===== config.mk =====
export PLATFORM = ihp-sg13g2
export DESIGN_NAME = bg_fetch
export DESIGN_NICKNAME = d
export VERILOG_FILES = /design/src/rtl/ppu_pkg.sv /design/src/rtl/bg_shifter.sv /design/src/rtl/bg_fetch.sv
export SDC_FILE = /design/constraint.sdc
export NUM_CORES = 1
export LEC_CHECK = 0
export ABC_CLOCK_PERIOD_IN_PS = 1330
export BUFFER_PORTS_ARGS = -buffer_cell sg13g2_buf_2
export CAP_MARGIN = 30
export CORE_ASPECT_RATIO = 1.4
export CORE_MARGIN = 24
export CORE_UTILIZATION = 44
export DETAILED_ROUTE_END_ITERATION = 10
export PLACE_DENSITY = 0.61
export SLEW_MARGIN = 20
export SYNTH_ARGS = -nofsm -noshare
export SYNTH_HDL_FRONTEND = slang
export SYNTH_SLANG_ARGS = --single-unit

===== constraint.sdc =====
create_clock -name clk -period 1.33 [get_ports clk]
set_input_delay 0.266 -clock clk [delete_from_list [all_inputs] [get_ports clk]]
set_output_delay 0.266 -clock clk [all_outputs]
set_load 0.01 [all_outputs]

===== src/rtl/ppu_pkg.sv =====
`default_nettype none
// ============================================================================
// ppu_pkg : shared types and constants for the PPU background fetch path
// Rev 1.0 : initial release
// ============================================================================
package ppu_pkg;

    localparam logic [13:0] NT_BASE = 14'h2000;
    localparam logic [9:0]  AT_OFF  = 10'h3C0;

    typedef enum logic [2:0] {
        PH_NT0  = 3'd0,
        PH_NT1  = 3'd1,
        PH_AT0  = 3'd2,
        PH_AT1  = 3'd3,
        PH_PTL0 = 3'd4,
        PH_PTL1 = 3'd5,
        PH_PTH0 = 3'd6,
        PH_PTH1 = 3'd7
    } phase_t;

    typedef struct packed {
        logic [2:0] fine_y;
        logic [1:0] nt;
        logic [4:0] coarse_y;
        logic [4:0] coarse_x;
    } loopy_v_t;

endpackage
`default_nettype wire


===== src/rtl/bg_shifter.sv =====
`default_nettype none
// ============================================================================
// bg_shifter : background pattern/attribute shifters and fine-X pixel mux
// Rev 1.0 : initial release
// ============================================================================
module bg_shifter (
    input  logic       clk,
    input  logic       rst,
    input  logic       shift_en_i,
    input  logic       load_i,
    input  logic [7:0] pat_lo_i,
    input  logic [7:0] pat_hi_i,
    input  logic [1:0] attr_i,
    input  logic [2:0] fine_x_i,
    input  logic       clip_i,
    output logic [3:0] pixel_o
);
    logic [15:0] pl_q, pl_d, ph_q, ph_d;
    logic [7:0]  al_q, al_d, ah_q, ah_d;
    logic [1:0]  alat_q, alat_d;
    logic [3:0]  pix_q, pix_d;
    logic [3:0]  w_pidx;
    logic [2:0]  w_aidx;

    // Attribute shifters refill from the latch so they stay valid across all 16 pattern bits.
    always_comb begin
        pl_d   = pl_q;
        ph_d   = ph_q;
        al_d   = al_q;
        ah_d   = ah_q;
        alat_d = alat_q;
        if (shift_en_i) begin
            pl_d = {pl_q[14:0], 1'b0};
            ph_d = {ph_q[14:0], 1'b0};
            al_d = {al_q[6:0], alat_q[0]};
            ah_d = {ah_q[6:0], alat_q[1]};
        end
        if (load_i) begin
            pl_d[7:0] = pat_lo_i;
            ph_d[7:0] = pat_hi_i;
            al_d      = {8{attr_i[0]}};
            ah_d      = {8{attr_i[1]}};
            alat_d    = attr_i;
        end
    end

    assign w_aidx = ~fine_x_i;
    assign w_pidx = {1'b1, ~fine_x_i};

    always_comb begin
        pix_d = {ah_q[w_aidx], al_q[w_aidx], ph_q[w_pidx], pl_q[w_pidx]};
        if (clip_i) begin
            pix_d = 4'h0;
        end
    end

    always_ff @(posedge clk) begin
        if (rst) begin
            pl_q   <= 16'h0000;
            ph_q   <= 16'h0000;
            al_q   <= 8'h00;
            ah_q   <= 8'h00;
            alat_q <= 2'b00;
            pix_q  <= 4'h0;
        end else begin
            pl_q   <= pl_d;
            ph_q   <= ph_d;
            al_q   <= al_d;
            ah_q   <= ah_d;
            alat_q <= alat_d;
            pix_q  <= pix_d;
        end
    end

    assign pixel_o = pix_q;

endmodule
`default_nettype wire


===== src/rtl/bg_fetch.sv =====
`default_nettype none
// ============================================================================
// bg_fetch : 2C02 background NT/AT/PT fetch sequencer feeding bg_shifter.
//            Optional left-column clip enabled by `define BG_LEFT_CLIP_EN.
// Rev 1.0 : initial release
// ============================================================================
module bg_fetch #(
    parameter int          ADDR_W  = 14,
    parameter logic [13:0] NT_BASE = ppu_pkg::NT_BASE,
    parameter logic [9:0]  AT_OFF  = ppu_pkg::AT_OFF
) (
    input  logic              clk,
    input  logic              rst,
    input  logic              fetch_en,
    input  logic              shift_en,
    input  logic [14:0]       v,
    input  logic [2:0]        fine_x,
    input  logic              pt_sel,
    input  logic [7:0]        dot_x,
    input  logic              show_left,
    output logic [ADDR_W-1:0] addr,
    output logic              rw,
    input  logic [7:0]        data_i,
    output logic              inc_hori,
    output logic [3:0]        pixel
);
    import ppu_pkg::*;

    phase_t            phase_q, phase_d;
    logic [ADDR_W-1:0] addr_q, addr_d;
    logic [7:0]        nt_q, lo_q, hi_q;
    logic [1:0]        quad_q, at_bits_q;

    loopy_v_t    w_lv;
    logic [13:0] w_nt_addr, w_at_addr, w_ptl_addr, w_pth_addr, w_addr14;
    logic        w_ld_nt, w_ld_quad, w_ld_at, w_ld_lo, w_ld_hi, w_reload;
    logic [1:0]  w_at_bits;
    logic        w_clip;

    assign w_lv = loopy_v_t'(v);

    always_ff @(posedge clk) begin
        if (rst) begin
            phase_q <= PH_NT0;
        end else begin
            phase_q <= phase_d;
        end
    end

    // Dropping fetch_en abandons the current group; the next one starts at NT.
    always_comb begin
        phase_d = PH_NT0;
        if (fetch_en) begin
            phase_d = phase_t'(phase_q + 3'd1);
        end
    end

    assign w_nt_addr  = NT_BASE | {2'b00, w_lv.nt, w_lv.coarse_y, w_lv.coarse_x};
    assign w_at_addr  = NT_BASE | {2'b00, w_lv.nt, 10'h000} | {4'h0, AT_OFF}
                      | {8'h00, w_lv.coarse_y[4:2], w_lv.coarse_x[4:2]};
    assign w_ptl_addr = {1'b0, pt_sel, nt_q, 1'b0, w_lv.fine_y};
    assign w_pth_addr = w_ptl_addr | 14'h0008;

    always_comb begin
        w_addr14  = w_pth_addr;
        w_ld_nt   = 1'b0;
        w_ld_quad = 1'b0;
        w_ld_at   = 1'b0;
        w_ld_lo   = 1'b0;
        w_ld_hi   = 1'b0;
        unique case (phase_d)
            PH_NT0, PH_NT1:   w_addr14 = w_nt_addr;
            PH_AT0, PH_AT1:   w_addr14 = w_at_addr;
            PH_PTL0, PH_PTL1: w_addr14 = w_ptl_addr;
            default:          w_addr14 = w_pth_addr;
        endcase
        addr_d = ADDR_W'(w_addr14);
        if (fetch_en) begin
            w_ld_nt   = (phase_q == PH_NT1);
            w_ld_quad = (phase_q == PH_AT0);
            w_ld_at   = (phase_q == PH_AT1);
            w_ld_lo   = (phase_q == PH_PTL1);
            w_ld_hi   = (phase_q == PH_PTH1);
        end
    end

    assign w_reload = w_ld_hi;

    always_comb begin
        unique case (quad_q)
            2'd0:    w_at_bits = data_i[1:0];
            2'd1:    w_at_bits = data_i[3:2];
            2'd2:    w_at_bits = data_i[5:4];
            default: w_at_bits = data_i[7:6];
        endcase
    end

    always_ff @(posedge clk) begin
        if (rst) begin
            addr_q    <= '0;
            nt_q      <= 8'h00;
            lo_q      <= 8'h00;
            hi_q      <= 8'h00;
            quad_q    <= 2'b00;
            at_bits_q <= 2'b00;
        end else begin
            addr_q <= addr_d;
            if (w_ld_nt)   nt_q      <= data_i;
            if (w_ld_quad) quad_q    <= {w_lv.coarse_y[1], w_lv.coarse_x[1]};
            if (w_ld_at)   at_bits_q <= w_at_bits;
            if (w_ld_lo)   lo_q      <= data_i;
            if (w_ld_hi)   hi_q      <= data_i;
        end
    end

`ifdef BG_LEFT_CLIP_EN
    assign w_clip = !show_left && (dot_x < 8'd8);
`else
    logic unused_clip_inputs;
    assign unused_clip_inputs = ^{dot_x, show_left};
    assign w_clip             = 1'b0;
`endif

    // The PT-hi byte arrives on the reload edge itself, so it bypasses hi_q.
    bg_shifter u_shifter (
        .clk        (clk),
        .rst        (rst),
        .shift_en_i (shift_en),
        .load_i     (w_reload),
        .pat_lo_i   (lo_q),
        .pat_hi_i   (data_i),
        .attr_i     (at_bits_q),
        .fine_x_i   (fine_x),
        .clip_i     (w_clip),
        .pixel_o    (pixel)
    );

    logic unused_hi_latch;
    assign unused_hi_latch = ^hi_q;

    assign addr     = addr_q;
    assign rw       = 1'b1;
    assign inc_hori = w_reload;

endmodule
`default_nettype wire


==> results of run 1 <==
## power by group
part           internal, mW  switching, mW
combinational         0.146          0.176
clock                  1.81          0.821
sequential             3.78         0.0213
## state kept, by name (all words and copies together) (netlist names)
signal / cells
u_shifter.ah_q: 8
u_shifter.ph_q: 16
nt_q: 8
phase_q: 3
u_shifter.alat_q: 2
u_shifter.al_q: 8
at_bits_q: 2
quad_q: 2
lo_q: 8
u_shifter.pixel_o: 4
addr: 14
u_shifter.pl_q: 16
## cell type report
class                           count  area, um^2
Fill cell                         969        7689
Sequential cell                    91        4462
Multi-Input combinational cell    296        3039
Timing Repair Buffer               99       834.6
Clock buffer                       17       749.3
Tie cell                           92       667.7
Inverter                           15       87.09
Clock inverter                      5       27.22
## per-stage QoR
step                      cells  setup WS [ns]
after floorplan             527         0.2991
after global placement      588         0.1774
after detailed placement    589         0.1304
after CTS                   612        0.03077
after global routing        615        0.03560
final                       615         0.1263
## timing repair
item | CTS | global route
pin swaps | 1 | 1
endpoints found under the setup margin | 1 | 1
cloned | 0 | 0
gates resized for setup | 0 | 2
setup buffers | 1 | 3
## kinds of logic (layout without fill, tap and decap cells)
family / Yosys count / in the layout
muxes: 28 / 28
other: 1 / 92
and+or+nand+nor: 170 / 170
DFF: 91 / 91
AOI/OAI and AO/OA: 96 / 96
xor gates and xnor gates: 2 / 2
buffers and inverters: 48 / 136
## synthesized netlist by cell type, types with 2 or more instances
master,number
nor3_1,15
a21oi_1,57
dfrbpq_1,91
nand3_1,7
nand2b_1,34
and2_1,4
mux4_1,10
buf_8,3
nor2_1,36
inv_1,14
a221oi_1,4
o21ai_1,26
buf_2,7
a22oi_1,9
buf_1,21
nand2_1,59
or2_1,2
nand3b_1,2
nor2b_1,5
mux2_1,18
xnor2_1,2
or2_2,2
## worst paths after layout
path,cells after the start,slack (ns),startpoint,to
min reg2reg,2,0.30,u_shifter.pl_q[7],u_shifter.pl_q[8]
max reg2reg,6,0.16,phase_q[1],addr[8]
max,4,0.13,phase_q[1],inc_hori
min,2,0.13,pt_sel,addr[12]
## routing by layer
metal | up-vias | share of wire [%]
Metal1 | 1827 | -
Metal2 | 1457 | 61
Metal3 | 26 | 39
Metal4 | 0 | 0.54
Metal5 | - | 0
==> results.rst, run 1 <==
.. list-table::
   :header-rows: 1

   * - Metric
     - Value
   * - Post-synthesis compound-gate area fraction
     - 11.45%
   * - Via count of the first global-routing pass
     - 3404
   * - Largest fanout of any net on the critical path
     - 7
   * - Drt pass-1 iters
     - 4
   * - Post-layout utilization of the core
     - 56.20%
   * - Grt Metal3 use
     - 8.221%
   * - Clock insertion delay at the later pin of the skew report
     - ~0.29 ns
   * - Largest stage delay, worst path
     - 0.22 ns
   * - CP max stage cell
     - dfrbpq_2
   * - Final Slew Violations
     - 0
   * - Wire length of the first global-routing pass
     - 21980 um
   * - Ranking of synthesized cells by area
     - dfrbpq_1 (56%), a21oi_1 (6.5%), nand2_1 (5.4%)
   * - CTS max path bufs
     - 2
   * - Final design instance area without fill
     - 9867 um^2
   * - Global Route Metal4 Usage
     - 0%
   * - Half-perimeter wire length of the detailed placement result
     - ~11000 um
   * - Metal2 wire length
     - 8333 um
   * - Dominant delay contributor by cell family on the critical path
     - simple AND/OR/NAND/NOR gates
   * - Cell type with the highest aggregate area in the netlist
     - dfrbpq_1
   * - Worst Max-Slew Pin Slew
     - 0.3112 ns
   * - WS Path Type
     - reg -> out
   * - List of cells traversed by the critical path
     - nand2_2 > or2_2 > inv_4 > buf_2
   * - Synth Register Bits
     - approximately 90
   * - Hold Buf Count CTS
     - 0
   * - Row Count
     - 41
   * - Primary FF master, synth
     - dfrbpq_1
   * - Die Area
     - 33420 um^2
   * - Number of nets in the final layout
     - approximately 650
   * - Detail Route Antenna Nets
     - 0
   * - Share of cell area taken by muxes after synthesis
     - between 8 and 9%
   * - Syn Std Cell Area
     - 7938 um^2
   * - Die extent in y
     - 206.9 um
   * - Worst min-delay path class
     - in -> reg
   * - Starting density of the core
     - 45.21%
   * - Share of layout cells above drive strength 1
     - 13.01%
   * - Setup repair after global routing missed its margin
     - false
   * - Top Ports
     - 60
   * - Placeable Area
     - 17560 um^2
   * - Hold Fails Final Rpt
     - 0
   * - Global router's overall resource usage
     - 5.868%
   * - Global routing's busiest layer
     - Metal2
   * - Average cell area after synthesis
     - around 18 um^2
   * - Arrival time of data at the critical path endpoint
     - approximately 0.94 ns
   * - Total overflow reported by the global router
     - 0
   * - Power density relative to cell area
     - 684.8 nW/um^2
   * - Number of CTS-inserted buffers
     - 17
   * - Max-fanout violation count
     - 1
   * - Final setup violation count
     - 0
   * - Most common cell after layout, fill and taps aside
     - tiehi
   * - Xor and xnor fraction of the mapped netlist area
     - 0.3657%
   * - Worst clock skew
     - approximately 0.0037 ns
   * - Post-Syn Instances
     - around 440
   * - Maximum vdd ir drop
     - around 12 mV
   * - Total number of tap cells
     - 0
   * - Leading cell types in the layout, fill and taps excluded
     - tiehi (92), dfrbpq_1 (89), nand2_1 (59), a21oi_1 (57), buf_2 (55)
   * - Final critical-path required period
     - between 1 and 1.5 ns
   * - Drt first-iter violations
     - approximately 140
   * - CTS HTree Levels
     - 4
   * - Routed Wire Length
     - approximately 14000 um
   * - Metal2 layer usage reported by global route
     - between 10% and 20%
   * - Max Cap Viol
     - 0
   * - Gpl congestion
     - 0.5183
   * - Standby leakage power
     - 531.5 nW
   * - Via/cell ratio
     - between 5 and 6
   * - Routed wire length on Metal3
     - about 5300 um
   * - Final setup TNS
     - 0 ns
   * - Violated checks
     - fanout limit
   * - Largest net degree at the start of global routing
     - 17
   * - Number of buffer and inverter instances along the worst setup path
     - 2
   * - Sequential fraction of the synthesis area
     - 56.16%
   * - Worst slew slack as a fraction of its limit
     - 87.59%
   * - Post-detailed-route wirelength per cell
     - 22.37 um
   * - DP Area
     - approximately 9100 um^2
   * - Status
     - finished with violations
   * - Simple-Gate Fraction of Synth Area
     - 17.56%
   * - Antenna violations before repair
     - 0
   * - Share of Yosys cell area claimed by the top area cell type
     - 56.16%
   * - Remaining routing DRC violations
     - 0
   * - Crit path required time
     - approximately 1.1 ns
   * - Count of yosys warnings during synthesis
     - 1
   * - Antenna Diode Count
     - 0
   * - Nature of the critical path endpoint
     - primary output
   * - Power consumption
     - roughly 6.8 mW
   * - Number of distinct library cells after synthesis
     - 30
   * - Maximum clock frequency
     - roughly 830 MHz
   * - Metal4 wire len
     - 74 um
   * - Area added between synthesis and finish
     - 24.30%
   * - Die Wd
     - 161.5 um
   * - Main combinational cell family by area after synthesis
     - simple AND/OR/NAND/NOR gates
   * - Root buf cell
     - buf_8
   * - Clk sink count
     - 91
   * - Total via count in the routed design
     - 3310
   * - Number of buffers added on ports
     - between 40 and 50
   * - Worst Hold Slack
     - roughly 0.13 ns
   * - TritonCTS clock tree
     - done
   * - Final Cycle Share
     - 90.50%
   * - Type of element launching the critical path
     - flop
   * - Clock Pin Slew Worst Setup and Hold Paths
     - 0.03 ns
No activity file was read; power rests on OpenSTA's default activity.
==> run 2: changes to the inputs <==
==> constraint.sdc (replaced) <==
create_clock -name clk -period 1.33 [get_ports clk]
set_input_delay 0.3325 -clock clk [delete_from_list [all_inputs] [get_ports clk]]
set_output_delay 0.3325 -clock clk [all_outputs]
set_load 0.01 [all_outputs]
==> run 2 against run 1 <==
  * The flow still finishes with violations (fanout limit)
  * Utilization fell by 0.17 points
  * Clock skew barely moved
  * Combinational power barely moved
  * Via count barely moved
  * Non-clock buffer count fell by 4
  * Worst hold slack improved by 0.064 ns
  * Count of clock-buffer cells in the layout did not move
  * Sequential cell count did not move
  * Maximum frequency fell by 2.9%
  * Critical path type unchanged
  * Setup slack got worse by 0.036 ns
  * Routed wire length rose by 1.8%
  * Total power rose by 0.22%
==> results.rst, run 2 (synthesis gave the netlist of run 1 again) <==
.. list-table::
   :header-rows: 1

   * - Metric
     - Value
   * - Worst Hold End
     - addr[12] (unchanged)
   * - Antenna violations before repair
     - 0 (unchanged)
   * - Clock Pin Slew Worst Setup and Hold Paths
     - 0.03 ns (about the same)
   * - Type of element launching the critical path
     - flop (unchanged)
   * - Global router's overall resource usage
     - 5.898% (was 5.868%)
   * - Clock insertion delay at the later pin of the skew report
     - 0.30 ns (was 0.29 ns)
   * - Clk sink count
     - 91 (unchanged)
   * - Starting density of the core
     - 45.21% (unchanged)
   * - Max-fanout violation count
     - 1 (unchanged)
   * - Maximum vdd ir drop
     - 22.24 mV (was 12.47 mV)
   * - Drt first-iter violations
     - 149 (was 138)
   * - Max Cap Viol
     - 0 (unchanged)
   * - Worst min-delay path class
     - in -> reg (unchanged)
   * - Routed Wire Length
     - 14000 um (was 13760 um)
   * - Largest net degree at the start of global routing
     - 17 (unchanged)
   * - Total overflow reported by the global router
     - 0 (unchanged)
   * - CTS max path bufs
     - 2 (unchanged)
   * - Total of fill cells in the finished design
     - 983 (was 969)
   * - Leading cell types in the layout, fill and taps excluded
     - tiehi (92), dfrbpq_1 (89), nand2_1 (59), a21oi_1 (57), buf_2 (51) (was tiehi (92), dfrbpq_1 (89), nand2_1 (59), a21oi_1 (57), buf_2 (55))
   * - Worst Hold Slack
     - 0.1909 ns (was 0.1268 ns)
   * - Final setup TNS
     - 0 ns (unchanged)
   * - Drt pass-1 iters
     - 4 (unchanged)
   * - Gpl congestion
     - 0.5183 (unchanged)
   * - Via count of the first global-routing pass
     - 3406 (was 3404)
   * - Wire length of the first global-routing pass
     - 22010 um (was 21980 um)
   * - Largest fanout of any net on the critical path
     - 7 (unchanged)
   * - Number of CTS-inserted buffers
     - 17 (unchanged)
   * - Total via count in the routed design
     - 3308 (was 3310)
   * - WS Path Type
     - reg -> out (unchanged)
   * - Number of buffers added on ports
     - 49 (unchanged)
   * - Power consumption
     - 6.771 mW (was 6.757 mW)
   * - Worst slew slack as a fraction of its limit
     - 88.34% (was 87.59%)
   * - Nature of the critical path endpoint
     - primary output (unchanged)
   * - Power density relative to cell area
     - 688.3 nW/um^2 (was 684.8 nW/um^2)
   * - CTS HTree Levels
     - 4 (unchanged)
   * - Die Area
     - 33420 um^2 (unchanged)
   * - TritonCTS clock tree
     - done (unchanged)
   * - Post-detailed-route wirelength per cell
     - 22.92 um (was 22.37 um)
   * - Crit path required time
     - 1.00 ns (was 1.06 ns)
   * - Total number of tap cells
     - 0 (unchanged)
   * - Violated checks
     - fanout limit (unchanged)
   * - Status
     - finished with violations (unchanged)
   * - Worst clock skew
     - 0.003663 ns (was 0.003728 ns)
   * - Number of nets in the final layout
     - 648 (was 652)
   * - Worst Max-Slew Pin Slew
     - 0.2924 ns (was 0.3112 ns)
   * - Final Cycle Share
     - 93.18% (was 90.50%)
   * - Hold_sp
     - pt_sel (unchanged)
   * - Depth of the most critical reg-to-reg path
     - 6 (unchanged)
   * - Final Slew Violations
     - 0 (unchanged)
   * - Top Ports
     - 60 (unchanged)
   * - Most common cell after layout, fill and taps aside
     - tiehi (unchanged)
   * - Detail Route Antenna Nets
     - 0 (unchanged)
   * - R2R Path Start
     - phase_q[1] (unchanged)
   * - Area added between synthesis and finish
     - 23.93% (was 24.30%)
   * - Via/cell ratio
     - 5.414 (was 5.382)
   * - Die extent in y
     - 206.9 um (unchanged)
   * - Global routing's busiest layer
     - Metal2 (unchanged)
   * - Final critical-path required period
     - 1.239 ns (was 1.204 ns)
   * - Arrival time of data at the critical path endpoint
     - 0.91 ns (was 0.94 ns)
   * - Share of layout cells above drive strength 1
     - 12.60% (was 13.01%)
   * - Standby leakage power
     - 527.1 nW (was 531.5 nW)
   * - Half-perimeter wire length of the detailed placement result
     - 10870 um (was 10620 um)
   * - Die Wd
     - 161.5 um (unchanged)
   * - List of cells traversed by the critical path
     - nand2_2 > or2_2 > inv_4 > buf_2 (unchanged)
   * - Worst hold path cell count
     - 2 (unchanged)
   * - Hold Buf Count CTS
     - 0 (unchanged)
   * - Grt Metal3 use
     - 7.970% (was 8.221%)
   * - Remaining routing DRC violations
     - 0 (unchanged)
   * - Hold Fails Final Rpt
     - 0 (unchanged)
   * - Internal reg-to-reg setup slack
     - 0.15 ns (was 0.16 ns)
   * - Global Route Metal4 Usage
     - 0.08177% (was 0%)
   * - Maximum clock frequency
     - 806.9 MHz (was 830.8 MHz)
   * - Crit path launch
     - phase_q[1] (unchanged)
   * - Setup repair after global routing missed its margin
     - false (unchanged)
   * - Placeable Area
     - 17560 um^2 (unchanged)
   * - Row Count
     - 41 (unchanged)
   * - Worst flop-to-flop path endpoint
     - addr[11] (was addr[8])
   * - Final setup violation count
     - 0 (unchanged)
   * - Antenna Diode Count
     - 0 (unchanged)
   * - CP max stage cell
     - dfrbpq_2 (unchanged)
   * - Largest stage delay, worst path
     - 0.22 ns (about the same)
   * - Root buf cell
     - buf_8 (unchanged)
   * - Metal2 layer usage reported by global route
     - 16.58% (was 16.20%)
-- run 2: cell types whose count changed in the layout (fill, tap and decap cells not counted), sizes merged --
cell	previous run	this run
buf	116	112
-- run 2: critical path, delay by kind of cell (launching register included) --
family        cells  cell delay [ns]
buf+inv           2             0.15
flops             1             0.22
simple gates      2             0.24
-- run 2: timing repair --
action                     4_1_cts  5_1_grt
setup buffers                    2        0
gates resized for setup          0        2
pin swaps                        2        1
setup endpoints to repair        1        2
-- run 2: layout make-up --
cell class	instances	area (um^2)	share of cell area (%)
multi-input cells	296	3039	30.89
tie cells	92	667.7	6.787
repair buffers	95	805.6	8.189
inverters	15	87.09	0.8853
clock inverters	5	27.22	0.2767
flip-flops and latches	91	4462	45.35
clock buffers	17	749.3	7.617
-- run 2: how the worst max path moves through the flow --
stage	end	slack, ns	cells after the start
2_1_floorplan	inc_hori	0.22	5
3_3_place_gp	u_shifter.ph_q[0]	0.09	7
3_5_place_dp	u_shifter.ph_q[0]	0.04	7
4_1_cts	inc_hori	0.009	4
5_1_grt	inc_hori	0.001	4
6_report	inc_hori	0.09	4
-- run 2: power by group --
group | total [mW] | switching [mW] | internal [mW]
sequential | 3.81 | 0.0231 | 3.78
combinational | 0.321 | 0.176 | 0.145
clock | 2.65 | 0.835 | 1.81
-- run 2: stage by stage --
stage,util (%),setup slack (ns),cells,cell area [um^2]
after CTS,56.01,0.008978,611,9834
after global placement,51.51,0.09233,587,9043
after floorplan,-,0.2212,527,8598
after global routing,56.04,0.001406,611,9838
after detailed placement,51.51,0.04282,587,9043
final,56.04,0.09066,611,9838
-- run 2: per-layer routing --
layer	routed length, um	up-vias	part of all wire [%]
Metal2	8482	1442	61
Metal3	5297	47	38
Metal4	223	0	1.6
Metal5	0	-	0
Metal1	-	1819	-
